[config.mk]
export PLATFORM = asap7
export DESIGN_NAME = sync_fifo_flags_flat
export DESIGN_NICKNAME = d
export VERILOG_FILES = /design/src/rtl/sync_fifo_flags_if.sv /design/src/rtl/sync_fifo_flags.sv /design/src/flat_wrapper.sv
export SDC_FILE = /design/constraint.sdc
export NUM_CORES = 1
export LEC_CHECK = 0
export BUFFER_PORTS_ARGS = -buffer_cell BUFx4_ASAP7_75t_R
export CAP_MARGIN = 20
export CORE_ASPECT_RATIO = 1.4
export CORE_UTILIZATION = 35
export CORNER = BC
export DETAILED_ROUTE_END_ITERATION = 10
export SLEW_MARGIN = 5
export SYNTH_ARGS = -nofsm -noshare
export SYNTH_HDL_FRONTEND = slang
export SYNTH_SLANG_ARGS = --single-unit
[constraint.sdc]
# times in ps, capacitances in fF
create_clock -name clk -period 305 [get_ports clk]
set_input_delay 61 -clock clk [delete_from_list [all_inputs] [get_ports clk]]
set_output_delay 61 -clock clk [all_outputs]
set_load 0.5 [all_outputs]
[src/rtl/sync_fifo_flags_if.sv]
// Bundles the producer/consumer-facing signals of sync_fifo_flags.
//
// Handshake: push and pop are requests. They are not valid/ready pairs.
// A push is accepted when the FIFO is not full, or when a pop is accepted in
// the same cycle. A pop is accepted when the FIFO is not empty. A rejected
// request raises the matching sticky error flag (overflow / underflow).
// data_valid marks the cycles in which data_out carries a popped word
// (standard mode) or the current head word (first-word-fall-through mode).
interface sync_fifo_flags_if #(
  parameter int WIDTH  = 64,
  parameter int ADDR_W = 4
);
  logic              push;
  logic              pop;
  logic              flush;
  logic              clr_err;
  logic [WIDTH-1:0]  data_in;
  logic [WIDTH-1:0]  data_out;
  logic              data_valid;
  logic [ADDR_W:0]   count;
  logic              fifo_full;
  logic              fifo_empty;
  logic              almost_full;
  logic              almost_empty;
  logic              overflow;
  logic              underflow;

  // Producer/consumer side: issues requests and observes status.
  modport master (
    output push, pop, flush, clr_err, data_in,
    input  data_out, data_valid, count, fifo_full, fifo_empty,
           almost_full, almost_empty, overflow, underflow
  );

  // FIFO side: services the requests and reports status.
  modport slave (
    input  push, pop, flush, clr_err, data_in,
    output data_out, data_valid, count, fifo_full, fifo_empty,
           almost_full, almost_empty, overflow, underflow
  );
endinterface

[src/rtl/sync_fifo_flags.sv]
// Synchronous FIFO with a register-array memory and a full-range occupancy
// count. It provides almost-full/almost-empty thresholds, sticky
// overflow/underflow flags and a synchronous flush. The read path is either
// registered (FWFT=0) or first-word-fall-through (FWFT=1).
module sync_fifo_flags #(
  parameter int WIDTH    = 64,
  parameter int ADDR_W   = 4,
  parameter int AF_LEVEL = 12,
  parameter int AE_LEVEL = 4,
  parameter int FWFT     = 0
) (
  input  logic clk,
  input  logic rst,
  sync_fifo_flags_if.slave bus
);

  localparam int DEPTH = 1 << ADDR_W;
  localparam logic [ADDR_W:0] L_DEPTH = (ADDR_W+1)'(DEPTH);
  localparam logic [ADDR_W:0] L_AF    = (ADDR_W+1)'(AF_LEVEL);
  localparam logic [ADDR_W:0] L_AE    = (ADDR_W+1)'(AE_LEVEL);

  logic [WIDTH-1:0]  r_mem [DEPTH];
  logic [ADDR_W-1:0] r_wr_ptr;
  logic [ADDR_W-1:0] r_rd_ptr;
  logic [ADDR_W:0]   r_count;
  logic              r_overflow;
  logic              r_underflow;

  logic w_full;
  logic w_empty;
  logic w_rd_en;
  logic w_wr_en;
  logic w_ovf_evt;
  logic w_udf_evt;

  // Status flags decode straight from the registered count.
  always_comb begin
    w_full  = (r_count == L_DEPTH);
    w_empty = (r_count == '0);
  end

  // Accept/reject decisions. A flush swallows both requests without errors.
  // A pop accepted at full frees a slot, so a push in the same cycle is
  // accepted too.
  always_comb begin
    w_rd_en   = bus.pop & ~w_empty & ~bus.flush;
    w_wr_en   = bus.push & (~w_full | w_rd_en) & ~bus.flush;
    w_ovf_evt = bus.push & ~w_wr_en & ~bus.flush;
    w_udf_evt = bus.pop & ~w_rd_en & ~bus.flush;
  end

  // Pointer and occupancy bookkeeping. The count is one bit wider than the
  // pointers, so it spans 0..DEPTH without wrapping.
  always_ff @(posedge clk or posedge rst) begin
    if (rst) begin
      r_wr_ptr <= '0;
      r_rd_ptr <= '0;
      r_count  <= '0;
    end else if (bus.flush) begin
      r_wr_ptr <= '0;
      r_rd_ptr <= '0;
      r_count  <= '0;
    end else begin
      if (w_wr_en) r_wr_ptr <= r_wr_ptr + 1'b1;
      if (w_rd_en) r_rd_ptr <= r_rd_ptr + 1'b1;
      r_count <= r_count + (ADDR_W+1)'(w_wr_en) - (ADDR_W+1)'(w_rd_en);
    end
  end

  // Memory write. Contents are not reset. A same-cycle read of this entry
  // sees the old word.
  always_ff @(posedge clk) begin
    if (w_wr_en) r_mem[r_wr_ptr] <= bus.data_in;
  end

  // Sticky error flags. A new error wins over a clear in the same cycle.
  always_ff @(posedge clk or posedge rst) begin
    if (rst) begin
      r_overflow  <= 1'b0;
      r_underflow <= 1'b0;
    end else begin
      if (w_ovf_evt)        r_overflow  <= 1'b1;
      else if (bus.clr_err) r_overflow  <= 1'b0;
      if (w_udf_evt)        r_underflow <= 1'b1;
      else if (bus.clr_err) r_underflow <= 1'b0;
    end
  end

  generate
    if (FWFT == 0) begin : g_std_read
      logic [WIDTH-1:0] r_data_out;
      logic             r_data_valid;

      // Registered read: one cycle of latency after an accepted pop.
      always_ff @(posedge clk or posedge rst) begin
        if (rst) begin
          r_data_out   <= '0;
          r_data_valid <= 1'b0;
        end else begin
          if (w_rd_en) r_data_out <= r_mem[r_rd_ptr];
          r_data_valid <= w_rd_en;
        end
      end

      assign bus.data_out   = r_data_out;
      assign bus.data_valid = r_data_valid;
    end else begin : g_fwft_read
      // The head word is presented whenever the FIFO holds data.
      always_comb begin
        bus.data_out   = w_empty ? '0 : r_mem[r_rd_ptr];
        bus.data_valid = ~w_empty;
      end
    end
  endgenerate

  // Status outputs.
  always_comb begin
    bus.count        = r_count;
    bus.fifo_full    = w_full;
    bus.fifo_empty   = w_empty;
    bus.almost_full  = (r_count >= L_AF);
    bus.almost_empty = (r_count <= L_AE);
    bus.overflow     = r_overflow;
    bus.underflow    = r_underflow;
  end

endmodule

[src/flat_wrapper.sv]
// flat-port wrapper written by rule: the top's interface ports become plain ports
module sync_fifo_flags_flat 
#(
  parameter int WIDTH    = 64,
  parameter int ADDR_W   = 4,
  parameter int AF_LEVEL = 12,
  parameter int AE_LEVEL = 4,
  parameter int FWFT     = 0
)
  (clk, rst, bus_push, bus_pop, bus_flush, bus_clr_err, bus_data_in, bus_data_out, bus_data_valid, bus_count, bus_fifo_full, bus_fifo_empty, bus_almost_full, bus_almost_empty, bus_overflow, bus_underflow);
  sync_fifo_flags_if #(.WIDTH(WIDTH), .ADDR_W(ADDR_W)) bus_i ();
  input  logic clk;
  input  logic rst;
  input wire logic [$bits(bus_i.push)-1:0] bus_push;
  input wire logic [$bits(bus_i.pop)-1:0] bus_pop;
  input wire logic [$bits(bus_i.flush)-1:0] bus_flush;
  input wire logic [$bits(bus_i.clr_err)-1:0] bus_clr_err;
  input wire logic [$bits(bus_i.data_in)-1:0] bus_data_in;
  output wire logic [$bits(bus_i.data_out)-1:0] bus_data_out;
  output wire logic [$bits(bus_i.data_valid)-1:0] bus_data_valid;
  output wire logic [$bits(bus_i.count)-1:0] bus_count;
  output wire logic [$bits(bus_i.fifo_full)-1:0] bus_fifo_full;
  output wire logic [$bits(bus_i.fifo_empty)-1:0] bus_fifo_empty;
  output wire logic [$bits(bus_i.almost_full)-1:0] bus_almost_full;
  output wire logic [$bits(bus_i.almost_empty)-1:0] bus_almost_empty;
  output wire logic [$bits(bus_i.overflow)-1:0] bus_overflow;
  output wire logic [$bits(bus_i.underflow)-1:0] bus_underflow;
  assign bus_i.push = bus_push;
  assign bus_i.pop = bus_pop;
  assign bus_i.flush = bus_flush;
  assign bus_i.clr_err = bus_clr_err;
  assign bus_i.data_in = bus_data_in;
  assign bus_data_out = bus_i.data_out;
  assign bus_data_valid = bus_i.data_valid;
  assign bus_count = bus_i.count;
  assign bus_fifo_full = bus_i.fifo_full;
  assign bus_fifo_empty = bus_i.fifo_empty;
  assign bus_almost_full = bus_i.almost_full;
  assign bus_almost_empty = bus_i.almost_empty;
  assign bus_overflow = bus_i.overflow;
  assign bus_underflow = bus_i.underflow;
  sync_fifo_flags #(.WIDTH(WIDTH), .ADDR_W(ADDR_W), .AF_LEVEL(AF_LEVEL), .AE_LEVEL(AE_LEVEL), .FWFT(FWFT)) u_core (.clk(clk), .rst(rst), .bus(bus_i));
endmodule
Word level (Yosys, flattened, before mapping)
Memory sizes are Yosys's and may differ from the RTL's. A register that Yosys moved wholly into a read port is not among the register bits.
Index checks and enable logic that the tools add are counted.
Widths: inputs -> output; s select.
{"block": "classes", "magnitude_cmp": 2, "mux": 10, "addsub": 4, "reduce_logical": 5, "n_eq_ne": 1, "bitwise_logic": 14}
{"op": "$mux 4", "n": 4}
{"op": "$add 4x1->4 const B", "n": 2}
{"op": "$and 1x1->1", "n": 8}
{"op": "$reduce_bool 2->1", "n": 4}
{"op": "$add 5x1->5", "n": 1}
{"op": "$eq 5x5->1 const B", "n": 1}
{"op": "$ge 5x4->1 const B", "n": 1}
{"op": "$le 5x3->1 const B", "n": 1}
{"op": "$logic_not 5->1", "n": 1}
{"op": "$mux 1", "n": 5}
{"op": "$mux 5", "n": 1}
{"op": "$not 1->1", "n": 5}
{"op": "$sub 5x1->5", "n": 1}
{"op": "$or 1x1->1", "n": 1}
{"block": "totals", "ram_bits": 1024, "ff_bits": 16, "n_memories": 1, "word_cells": 43, "inputBits": 70, "out_inout_bits": 76}
{"memory": "u_core.r_mem", "depth": 16, "word_bits": 64, "read_ports": 1, "rd_ports_with_merged_regs": 1, "write_ports": 1, "line_no": "sync_fifo_flags.sv:22", "source": "logic [WIDTH-1:0] r_mem [DEPTH];"}

Longest topological paths before layout
Gate-level depths: netlist of the first run.
{"block": "logic_depth", "depth_word": 11, "ltp_mapped": 10, "depth_no_buf": 9}

Worst setup path before layout of the first run
OpenSTA, ideal clock, no wires.
{"block": "synth_path", "path_kind": "in2reg", "startpoint": "input bus_flush", "endpoint": "register u_core.r_count[4] (netlist: u_core.bus.count[4])", "arrival_ps": 249.9, "setup_time_ps": 14.7, "path_stages": 10, "setup_slack_ps": 40.4, "n_path_buf": 1, "required_ps": 290.3, "cell_sequence": "BUFx3 INVx1 AO21x1 AND3x1 NAND2x1 FAx1 INVx1 OR4x1 AOI21x1 OA21x2"}
{"block": "synth_between", "elab_chain_len": 8}
{"item": "from (decl)", "line_no": "flat_wrapper.sv:16", "source": "input wire logic [$bits(bus_i.flush)-1:0] bus_flush;"}
{"item": "$not 1->1", "line_no": "sync_fifo_flags.sv:46, sync_fifo_flags.sv:47"}
{"item": "$and 1x1->1", "line_no": "sync_fifo_flags.sv:46", "source": "w_rd_en = bus.pop & ~w_empty & ~bus.flush;"}
{"item": "$or 1x1->1", "line_no": "sync_fifo_flags.sv:47", "source": "w_wr_en = bus.push & (~w_full | w_rd_en) & ~bus.flush;"}
{"item": "$and 1x1->1 (2 in series)", "line_no": "sync_fifo_flags.sv:47"}
{"item": "$add 5x1->5", "line_no": "sync_fifo_flags.sv:66", "source": "r_count <= r_count + (ADDR_W+1)'(w_wr_en) - (ADDR_W+1)'(w_rd_en);"}
{"item": "$sub 5x1->5", "line_no": "sync_fifo_flags.sv:66"}
{"item": "$mux 5 *", "line_no": "sync_fifo_flags.sv:59", "source": "end else if (bus.flush) begin"}
{"item": "to (signal assigned)", "line_no": "sync_fifo_flags.sv:66"}
{"item": "to (decl)", "line_no": "sync_fifo_flags.sv:25", "source": "logic [ADDR_W:0] r_count;"}
Mark *: on every way between the ends. The rest lies on a longest branch, timed or not.
A chain may end at the register's enable or synchronous reset.

==> results of run 1 <==
-- cell families after synthesis --
| group | share of synthesized area (%) |
|---|---|
| xor+xnor | 0.155 |
| buf+inv | 7.53 |
| fa+ha+maj | 0.0278 |
| simple gates | 20.7 |
| other cells | 0.00596 |
| flops | 44.8 |
| compound gates | 26.7 |
-- layer usage --
layer,vias to the layer above,GRT usage (%),routed length [um]
M1,18291,-,-
M2,27742,21.3,7120
M6,0,0,0
M7,-,0,0
M5,0,1.38,369
M4,200,1.23,1090
M3,2018,19.2,8830
-- through the flow --
| stage | hold slack (ps) | power (mW) | setup WS (ps) | cells |
|---|---|---|---|---|
| 6_report | 13.9 | 18.4 | 9.95 | 6060 |
| 3_5_place_dp | 43.6 | 13.9 | 22.3 | 5913 |
| 3_3_place_gp | 43.7 | 13.9 | 25.8 | 5913 |
| 2_1_floorplan | 42.8 | 12.8 | 40.4 | 5518 |
| 5_1_grt | 6.28 | 18.9 | 13.5 | 6060 |
| 4_1_cts | 0.0164 | 18.5 | 26.0 | 6060 |
-- cell type report --
type	instances	area (um^2)
repair buffers	445	46.4
clock buffers	84	27.1
clock inverters	16	2.06
well taps	501	14.6
fillers	9475	1310
flip-flops and latches	1104	329
multi-input cells	3613	350
inverters	217	9.67
tie cells	80	3.50
-- flip-flops by register name, summed over array words and instances, names as in the netlist --
signal and count:
u_core.bus.data_valid 1, u_core.bus.overflow 1, u_core.r_mem 1024, u_core.bus.underflow 1
u_core.r_wr_ptr 4, u_core.bus.data_out 64, u_core.r_rd_ptr 4, u_core.bus.count 5
-- cell usage in the layout, fill, tap and decap left out, types with 6 or more instances in the layout --
| master | netlist | layout |
|---|---|---|
| AND2x2 | 397 | 396 |
| AND3x1 | 73 | 73 |
| AO21x1 | 581 | 581 |
| AO221x1 | 128 | 128 |
| AOI22x1 | 64 | 64 |
| BUFx12 | 0 | 6 |
| BUFx2 | 385 | 60 |
| BUFx24 | 0 | 50 |
| BUFx3 | 59 | 150 |
| BUFx4 | 1 | 146 |
| BUFx4f | 9 | 7 |
| BUFx6f | 15 | 103 |
| DFFASRHQNx1 | 80 | 80 |
| DFFHQNx1 | 1024 | 1024 |
| INVx1 | 215 | 210 |
| INVx3 | 0 | 12 |
| NAND2x1 | 1031 | 1031 |
| NOR2x1 | 131 | 130 |
| OA211x2 | 129 | 129 |
| OA21x2 | 898 | 898 |
| OAI22x1 | 64 | 64 |
| OR3x1 | 75 | 69 |
| OR3x4 | 0 | 7 |
| OR4x1 | 10 | 8 |
| OR4x2 | 5 | 7 |
| TIEHIx1 | 1 | 80 |
-- worst max-delay path, delay by kind of cell, from the launching register on --
family | cells | cell delay [ps]
flip-flops | 1 | 58
AO/OA/AOI/OAI | 4 | 67
AND/OR/NAND/NOR | 1 | 43
buffers and inverters | 2 | 52
-- power by group --
part,total [mW],switching (mW),internal [mW]
clock network,4.66,1.99,2.67
logic,6.00,2.69,3.31
registers,7.75,0.753,6.99
total,18.4,5.44,13.0
-- path summary, 6_finish.rpt --
kind | endpoint | cells past startpoint | from
max | u_core.bus.data_out[60] | 7 | u_core.r_rd_ptr[0]
min | u_core.r_mem[8][12] | 2 | bus_data_in[12]
min reg2reg | u_core.r_mem[12][16] | 2 | u_core.r_mem[12][16]
min in group asynchronous | u_core.bus.count[2] | 4 | rst
max reg2reg | u_core.bus.data_out[60] | 7 | u_core.r_rd_ptr[0]
max in group asynchronous | u_core.bus.data_out[57] | 5 | rst
==> results.py, run 1 <==
metrics = {
    "setup_path": {
        "crit_path_start_kind": "flip-flop",
        "slowest_stage": "DFFASRHQNx1",
        "r2r_slack_ps": 10,
        "critPathKind": "flip-flop to flip-flop",
        "worstPathArrival_ps": 356,
        "slowest_delay_ps": 58,
        "crit_path_end_kind": "flip-flop",
        "worstPathMaxFanout": 75,
        "cp.required_ps": 366,
        "worstPathCellList": "BUFx6f, BUFx6f, AND2x2, AO21x1, AO221x1, OAI22x1, AO21x1",
    },
    "sta": {
        "finalCritPeriodShare_pct": 96.7,
        "setup_violations": 0,
        "worstMarginPinSlew_ps": 182,
        "fin_setup_tns_ps": 0,
        "slew_headroom_pct": 43.2,
        "rsz0062_at_grt": "false",
        "hold_viol_final": 0,
        "min_period_ps": 295,
        "skew_ps": 10.6,
        "fmax_ghz": 3.39,
        "maxSlewViolCount": 0,
    },
    "yosys": {
        "synthDominantCellAreaShare_pct": 40.7,
        "synth_most_common_cell": "NAND2x1",
        "synth_area_um2": 734,
        "ys_warn_count": 1,
        "netlist_top_cells_area": "DFFHQNx1, OA21x2, NAND2x1",
        "synth_commonest_cells": "NAND2x1, DFFHQNx1, OA21x2",
        "yosys.area.top_type": "DFFHQNx1",
        "synth-main-ff-cell": "DFFHQNx1",
        "ys_async_sr_fraction_pct": 7.25,
        "ys_seq_area_share_pct": 44.8,
        "synth.distinct_cells": 40,
        "synthCells": 5439,
        "syn_area_per_cell_um2": 0.135,
        "ys_ff_latch": 1104,
    },
    "die": {
        "start_util_pct": 35.2,
        "core_um2": 2090,
        "rows": 200,
        "die_x_um": 40.7,
        "die-height_um": 56.2,
        "die_area_um2": 2290,
        "io_pins": 146,
    },
    "place": {
        "gp_congestion": 0.556,
        "dp_hpwl_mm": 11.2,
        "portBuffers": 145,
        "dpl_cell_area_um2": 750,
    },
    "cts": {
        "clk_latency_ps": 79,
        "path_clk_slew_ps": 18,
        "cts-root-buf": "BUFx16f",
        "cts-buffers-inserted": 53,
        "cts_hold_buf": 47,
        "cts_htree_levels": 2,
        "cts_tree": "built",
        "clock_path_buffers": 3,
        "clock_sinks": 1104,
        "post_cts_resize_count": 0,
        "post-cts-setup-buffers": 0,
    },
    "grt": {
        "grtUsageTotal_pct": 8.90,
        "grt_pass1_wl_mm": 25.7,
        "grt.overflow.total": 0,
        "grt_pass1_vias": 43117,
        "grt_max_degree": 76,
    },
    "routing": {
        "vias_per_cell": 7.96,
        "drc_errors": 0,
        "drt_iter0_drc": 978,
        "vias": 48251,
        "drt_first_pass_iters": 4,
        "ant_nets": 0,
        "detail_route.wl_per_cell_um": 2.87,
        "finalWirelength_mm": 17.4,
    },
    "job": {
        "drv_cap": 0,
    },
    "final_layout": {
        "diodes": 0,
        "area.growth.synth_to_final_pct": 6.60,
        "fin_util_pct": 37.5,
        "fin_nets": 5585,
        "final_area_um2": 782,
        "drive_gt1_share_pct": 36.1,
    },
    "pwr": {
        "power_leakage_nw": 534,
        "ir_drop_uv": 8780,
        "power.density_nw_per_um2": 23500,
    },
    "worst_hold_path": {
        "worstHoldPathType": "input port to flip-flop",
    },
    "run_status": {
        "status": "complete, no violations",
    },
}
Note: power is estimated with default switching activity, not from simulation.
==> run 2, diff against run 1 <==
==> constraint.sdc (replaced) <==
# times in ps, capacitances in fF
create_clock -name clk -period 309 [get_ports clk]
set_input_delay 61.8 -clock clk [delete_from_list [all_inputs] [get_ports clk]]
set_output_delay 61.8 -clock clk [all_outputs]
set_load 0.5 [all_outputs]
==> run 2 against run 1 <==
  * Die area did not move
  * Fmax rose by 2.0%
  * Register-to-register slack improved by 9.8 ps
  * Worst setup slack improved by 9.8 ps
  * Via count rose by 0.15%
  * Critical path depth fell by 1
  * Core utilization barely moved
  * Final cell count fell by 0.46%
  * Combinational power fell by 2%
  * Largest cell class unchanged
  * Power fell by 1.2%
  * Clock power barely moved
==> results.py, run 2 (same netlist as run 1, synthesis figures left out) <==
metrics = {
    "run_status": {
        "status": "complete, no violations",
    },
    "setup_path": {
        "crit_path_end_kind": "flip-flop",
        "worstReg2RegEnd": "u_core.r_mem[1][32]",
        "worstPathMaxFanout": 26,
        "r2r_cells": 6,
        "crit_path_start_kind": "flip-flop",
        "crit_end": "u_core.r_mem[1][32]",
        "critPathKind": "flip-flop to flip-flop",
        "cp.required_ps": 372,
        "critPathLaunch": "u_core.bus.count[2]",
        "r2r_slack_ps": 20,
        "worstPathArrival_ps": 352,
        "reg2reg_from": "u_core.bus.count[2]",
    },
    "sta": {
        "fin_setup_tns_ps": 0,
        "worstMarginPinSlew_ps": 151,
        "finalCritPeriodShare_pct": 93.6,
        "hold_viol_final": 0,
        "fmax_ghz": 3.46,
        "maxSlewViolCount": 0,
        "rsz0062_at_grt": "false",
        "setup_violations": 0,
        "min_period_ps": 289,
        "slew_headroom_pct": 52.7,
        "skew_ps": 9.97,
    },
    "grt": {
        "grt_pass1_vias": 42987,
        "grt.overflow.total": 0,
        "grt_pass1_wl_mm": 25.5,
        "grtUsageTotal_pct": 8.84,
        "grt_max_degree": 89,
    },
    "final_layout": {
        "mostFrequentLayoutCell": "NAND2x1",
        "drive_gt1_share_pct": 35.7,
        "fin_nets": 5559,
        "instances_no_fill": 6032,
        "diodes": 0,
        "final_area_um2": 782,
        "largest_register_ffs": 1024,
        "area.growth.synth_to_final_pct": 6.50,
        "final_cell_mix": "NAND2x1, DFFHQNx1, OA21x2",
        "top_register": "u_core.r_mem",
        "fin_util_pct": 37.4,
    },
    "place": {
        "gp_congestion": 0.555,
        "dp.cells": 5899,
        "dpl_cell_area_um2": 749,
        "dp_hpwl_mm": 11.1,
        "portBuffers": 145,
    },
    "routing": {
        "vias_per_cell": 8.01,
        "ant_nets": 0,
        "drt_first_pass_iters": 5,
        "wl_m2_mm": 7.08,
        "wl_m4_mm": 1.11,
        "drt_iter0_drc": 973,
        "detail_route.wl_per_cell_um": 2.88,
        "drc_errors": 0,
        "vias": 48325,
        "m3WireLength_mm": 8.79,
        "finalWirelength_mm": 17.4,
    },
    "cts": {
        "clock_path_buffers": 3,
        "clock_sinks": 1104,
        "cts_htree_levels": 2,
        "cts_tree": "built",
        "cts-buffers-inserted": 53,
        "clk_latency_ps": 79,
        "cts-root-buf": "BUFx16f",
        "path_clk_slew_ps": 17,
        "post_cts_resize_count": 0,
    },
    "die": {
        "core_um2": 2090,
        "rows": 200,
        "io_pins": 146,
        "start_util_pct": 35.2,
        "die_x_um": 40.7,
        "die-height_um": 56.2,
        "die_area_um2": 2290,
    },
    "pwr": {
        "ir_drop_uv": 8070,
        "power_leakage_nw": 533,
        "power.density_nw_per_um2": 23300,
    },
    "job": {
        "drv_cap": 0,
    },
    "worst_hold_path": {
        "worstHoldPathType": "input port to flip-flop",
    },
}
-- run 2: layout make-up --
type | instances | area (um^2)
Multi-Input combinational cell | 3613 | 350
Fill cell | 9515 | 1310
Sequential cell | 1104 | 329
Tap cell | 501 | 14.6
Clock inverter | 10 | 1.84
Timing Repair Buffer | 419 | 44.6
Tie cell | 80 | 3.50
Inverter | 217 | 9.67
Clock buffer | 88 | 28.3
-- run 2: power breakdown --
part | leakage, nW | internal (mW) | total, mW | switching, mW
Sequential | 146 | 6.90 | 7.65 | 0.749
Clock | 29.5 | 2.73 | 4.67 | 1.94
Combinational | 358 | 3.23 | 5.86 | 2.63
Total | 533 | 12.9 | 18.2 | 5.32
-- run 2: how the worst min path moves through the flow --
| stage | from | end | slack [ps] | depth (start not counted) |
|---|---|---|---|---|
| global route | bus_data_in[54] | u_core.r_mem[9][54] | 5 | 2 |
| floorplan | u_core.r_mem[10][59] | u_core.r_mem[10][59] | 43 | 2 |
| global placement | u_core.r_mem[1][16] | u_core.r_mem[1][16] | 44 | 2 |
| detailed placement | u_core.r_mem[14][50] | u_core.r_mem[14][50] | 44 | 2 |
| finish | bus_data_in[54] | u_core.r_mem[9][54] | 14 | 2 |
| CTS | bus_data_in[24] | u_core.r_mem[12][24] | 0.1 | 2 |
-- run 2: repair_timing --
action                    in CTS  in global routing
hold endpoints to repair     180                  0
hold buffers                  35                  0
setup buffers                  0                  0
-- run 2: metrics by stage --
| step | power (mW) | setup WS [ps] | hold WS, ps |
|---|---|---|---|
| floorplan | 12.7 | 43.6 | 42.8 |
| global placement | 13.7 | 24.0 | 43.7 |
| detailed placement | 13.7 | 21.8 | 43.6 |
| CTS | 18.3 | 18.2 | 0.144 |
| global route | 18.7 | 16.5 | 5.24 |
| finish | 18.2 | 19.7 | 14.0 |
-- run 2: metal layers --
layer | GRT usage [%] | vias to the layer above | part of all wire (%)
M7 | 0 | - | 0
M6 | 0 | 0 | 0
M5 | 1.43 | 2 | 2.1
M4 | 1.20 | 220 | 6.4
M3 | 19.0 | 2156 | 51
M2 | 21.1 | 27710 | 41
M1 | - | 18237 | -
-- run 2: critical path, stage by stage (launching register included) --
cell and delay [ps]:
DFFASRHQNx1 68, AND4x1 22, AND3x2 28, OR3x4 59, BUFx6f 25, NAND2x1 19, OA21x2 18
==> run 3, diff against run 2 <==
--- a/config.mk
+++ b/config.mk
@@ -8,7 +8,7 @@
 export BUFFER_PORTS_ARGS = -buffer_cell BUFx4_ASAP7_75t_R
 export CAP_MARGIN = 20
 export CORE_ASPECT_RATIO = 1.4
-export CORE_UTILIZATION = 35
+export CORE_UTILIZATION = 45
 export CORNER = BC
 export DETAILED_ROUTE_END_ITERATION = 10
 export SLEW_MARGIN = 5
==> run 3 against run 2 <==
  * Register-to-register slack got worse by 15 ps
  * Via count is 0.52% higher
  * Final cell count shrank 1.3%
  * Final area shrank 0.37%
  * Combinational power up 0.9%
  * Critical endpoint is now u_core.bus.data_out[37]
  * Critical path type unchanged
==> results.py, run 3 (same netlist as run 1, synthesis figures left out) <==
metrics = {
    "sta": {
        "hold_viol_final": 0,
        "skew_ps": 9.73,
        "rsz0062_at_grt": "false",
        "maxSlewViolCount": 0,
        "fin_setup_tns_ps": 0,
        "slew_headroom_pct": 39.8,
        "fmax_ghz": 3.28,
        "worstMarginPinSlew_ps": 193,
        "min_period_ps": 304,
        "finalCritPeriodShare_pct": 98.5,
        "setup_violations": 0,
    },
    "setup_path": {
        "r2r_slack_ps": 5,
        "slowest_delay_ps": 71,
        "reg2reg_from": "u_core.r_rd_ptr[1]",
        "crit_family": "compound AO/OA/AOI/OAI gates",
        "cp.required_ps": 375,
        "worst-path-buf-inv": 2,
        "worstReg2RegEnd": "u_core.bus.data_out[37]",
        "worstPathMaxFanout": 73,
        "slowest_stage": "OA211x2",
        "crit_path_start_kind": "flip-flop",
        "worstPathCellList": "BUFx3, BUFx6f, OA211x2, OR3x1, AND3x1, AO21x1",
        "r2r_cells": 6,
        "worstPathArrival_ps": 370,
        "critPathKind": "flip-flop to flip-flop",
        "crit_path_end_kind": "flip-flop",
    },
    "worst_hold_path": {
        "worstHoldPathType": "input port to flip-flop",
        "hold_depth": 2,
        "min_to": "u_core.r_mem[15][5]",
        "min-delay-start": "bus_data_in[5]",
    },
    "cts": {
        "cts_htree_levels": 2,
        "post-cts-setup-buffers": 0,
        "clock_path_buffers": 3,
        "clk_latency_ps": 77,
        "cts-buffers-inserted": 54,
        "clock_sinks": 1104,
        "cts-root-buf": "BUFx16f",
        "path_clk_slew_ps": 21,
        "cts_tree": "built",
    },
    "place": {
        "gp_congestion": 0.554,
        "portBuffers": 145,
        "dp_hpwl_mm": 10.9,
    },
    "final_layout": {
        "mostFrequentLayoutCell": "NAND2x1",
        "top_register": "u_core.r_mem",
        "fin_nets": 5540,
        "largest_register_ffs": 1024,
        "diodes": 0,
        "fillers": 7927,
        "fin_util_pct": 48.1,
        "drive_gt1_share_pct": 35.5,
        "final_cell_mix": "NAND2x1, DFFHQNx1, OA21x2",
        "area.growth.synth_to_final_pct": 6.10,
    },
    "die": {
        "die_x_um": 36.1,
        "core_um2": 1620,
        "die-height_um": 49.8,
        "rows": 176,
        "io_pins": 146,
        "start_util_pct": 45.3,
        "die_area_um2": 1800,
    },
    "routing": {
        "drc_errors": 0,
        "drt_iter0_drc": 1097,
        "ant_nets": 0,
        "vias_per_cell": 8.16,
        "detail_route.wl_per_cell_um": 2.90,
        "vias": 48578,
        "drt_first_pass_iters": 4,
        "finalWirelength_mm": 17.2,
    },
    "job": {
        "drv_cap": 0,
    },
    "run_status": {
        "status": "complete, no violations",
    },
    "grt": {
        "grt.overflow.total": 0,
        "grt_pass1_vias": 42735,
        "grtUsageTotal_pct": 11.2,
        "grt_pass1_wl_mm": 25.4,
        "grt_max_degree": 130,
    },
    "pwr": {
        "power.total_mw": 18.3,
        "power.density_nw_per_um2": 23500,
        "ir_drop_uv": 7980,
        "power_leakage_nw": 534,
    },
}
[run 3: final cells by class]
cell class | count | area (um^2) | area share [%]
tap | 441 | 12.9 | 1.65
clock buffer | 87 | 28.9 | 3.71
inverter | 217 | 9.67 | 1.24
tie | 80 | 3.50 | 0.449
multi-input combinational | 3613 | 350 | 45.0
timing repair buffer | 399 | 43.5 | 5.59
sequential | 1104 | 329 | 42.2
clock inverter | 14 | 1.22 | 0.157
[run 3: per-stage QoR]
| step | instances | cell area (um^2) | setup slack (ps) | hold WS [ps] |
|---|---|---|---|---|
| 3_5_place_dp | 5850 | 748 | 18.7 | 43.6 |
| 2_1_floorplan | 5518 | 737 | 43.6 | 42.8 |
| 5_1_grt | 5955 | 779 | 2.23 | 6.51 |
| 6_report | 5955 | 779 | 4.54 | 11.6 |
| 3_3_place_gp | 5850 | 748 | 21.5 | 43.8 |
| 4_1_cts | 5955 | 779 | 18.4 | 0.0198 |
[run 3: worst max-delay path by stage]
stage	from	endpoint	cells after the start
floorplan	bus_flush	u_core.bus.count[4]	10
global placement	bus_pop	u_core.r_mem[14][30]	7
detailed placement	bus_pop	u_core.r_mem[14][21]	7
CTS	u_core.bus.count[2]	bus_almost_empty	4
global route	u_core.r_rd_ptr[1]	u_core.bus.data_out[37]	6
finish	u_core.r_rd_ptr[1]	u_core.bus.data_out[37]	6
[run 3: metal layers]
layer	vias up	track usage, %	wire (um)
M1	18201	-	-
M2	28116	28.1	7320
M3	2079	23.1	8460
M4	182	1.84	1230
M5	0	1.23	238
M6	0	0	0
M7	-	0	0
[run 3: power breakdown]
part           switching [mW]  internal, mW
logic                    2.63          3.28
clock network            1.95          2.79
registers               0.754          6.90
[run 3: what timing repair did]
| action | in CTS | in global routing |
|---|---|---|
| hold endpoints to repair | 3 | 0 |
| gates resized for setup | 0 | 0 |
| hold buffers | 4 | 0 |
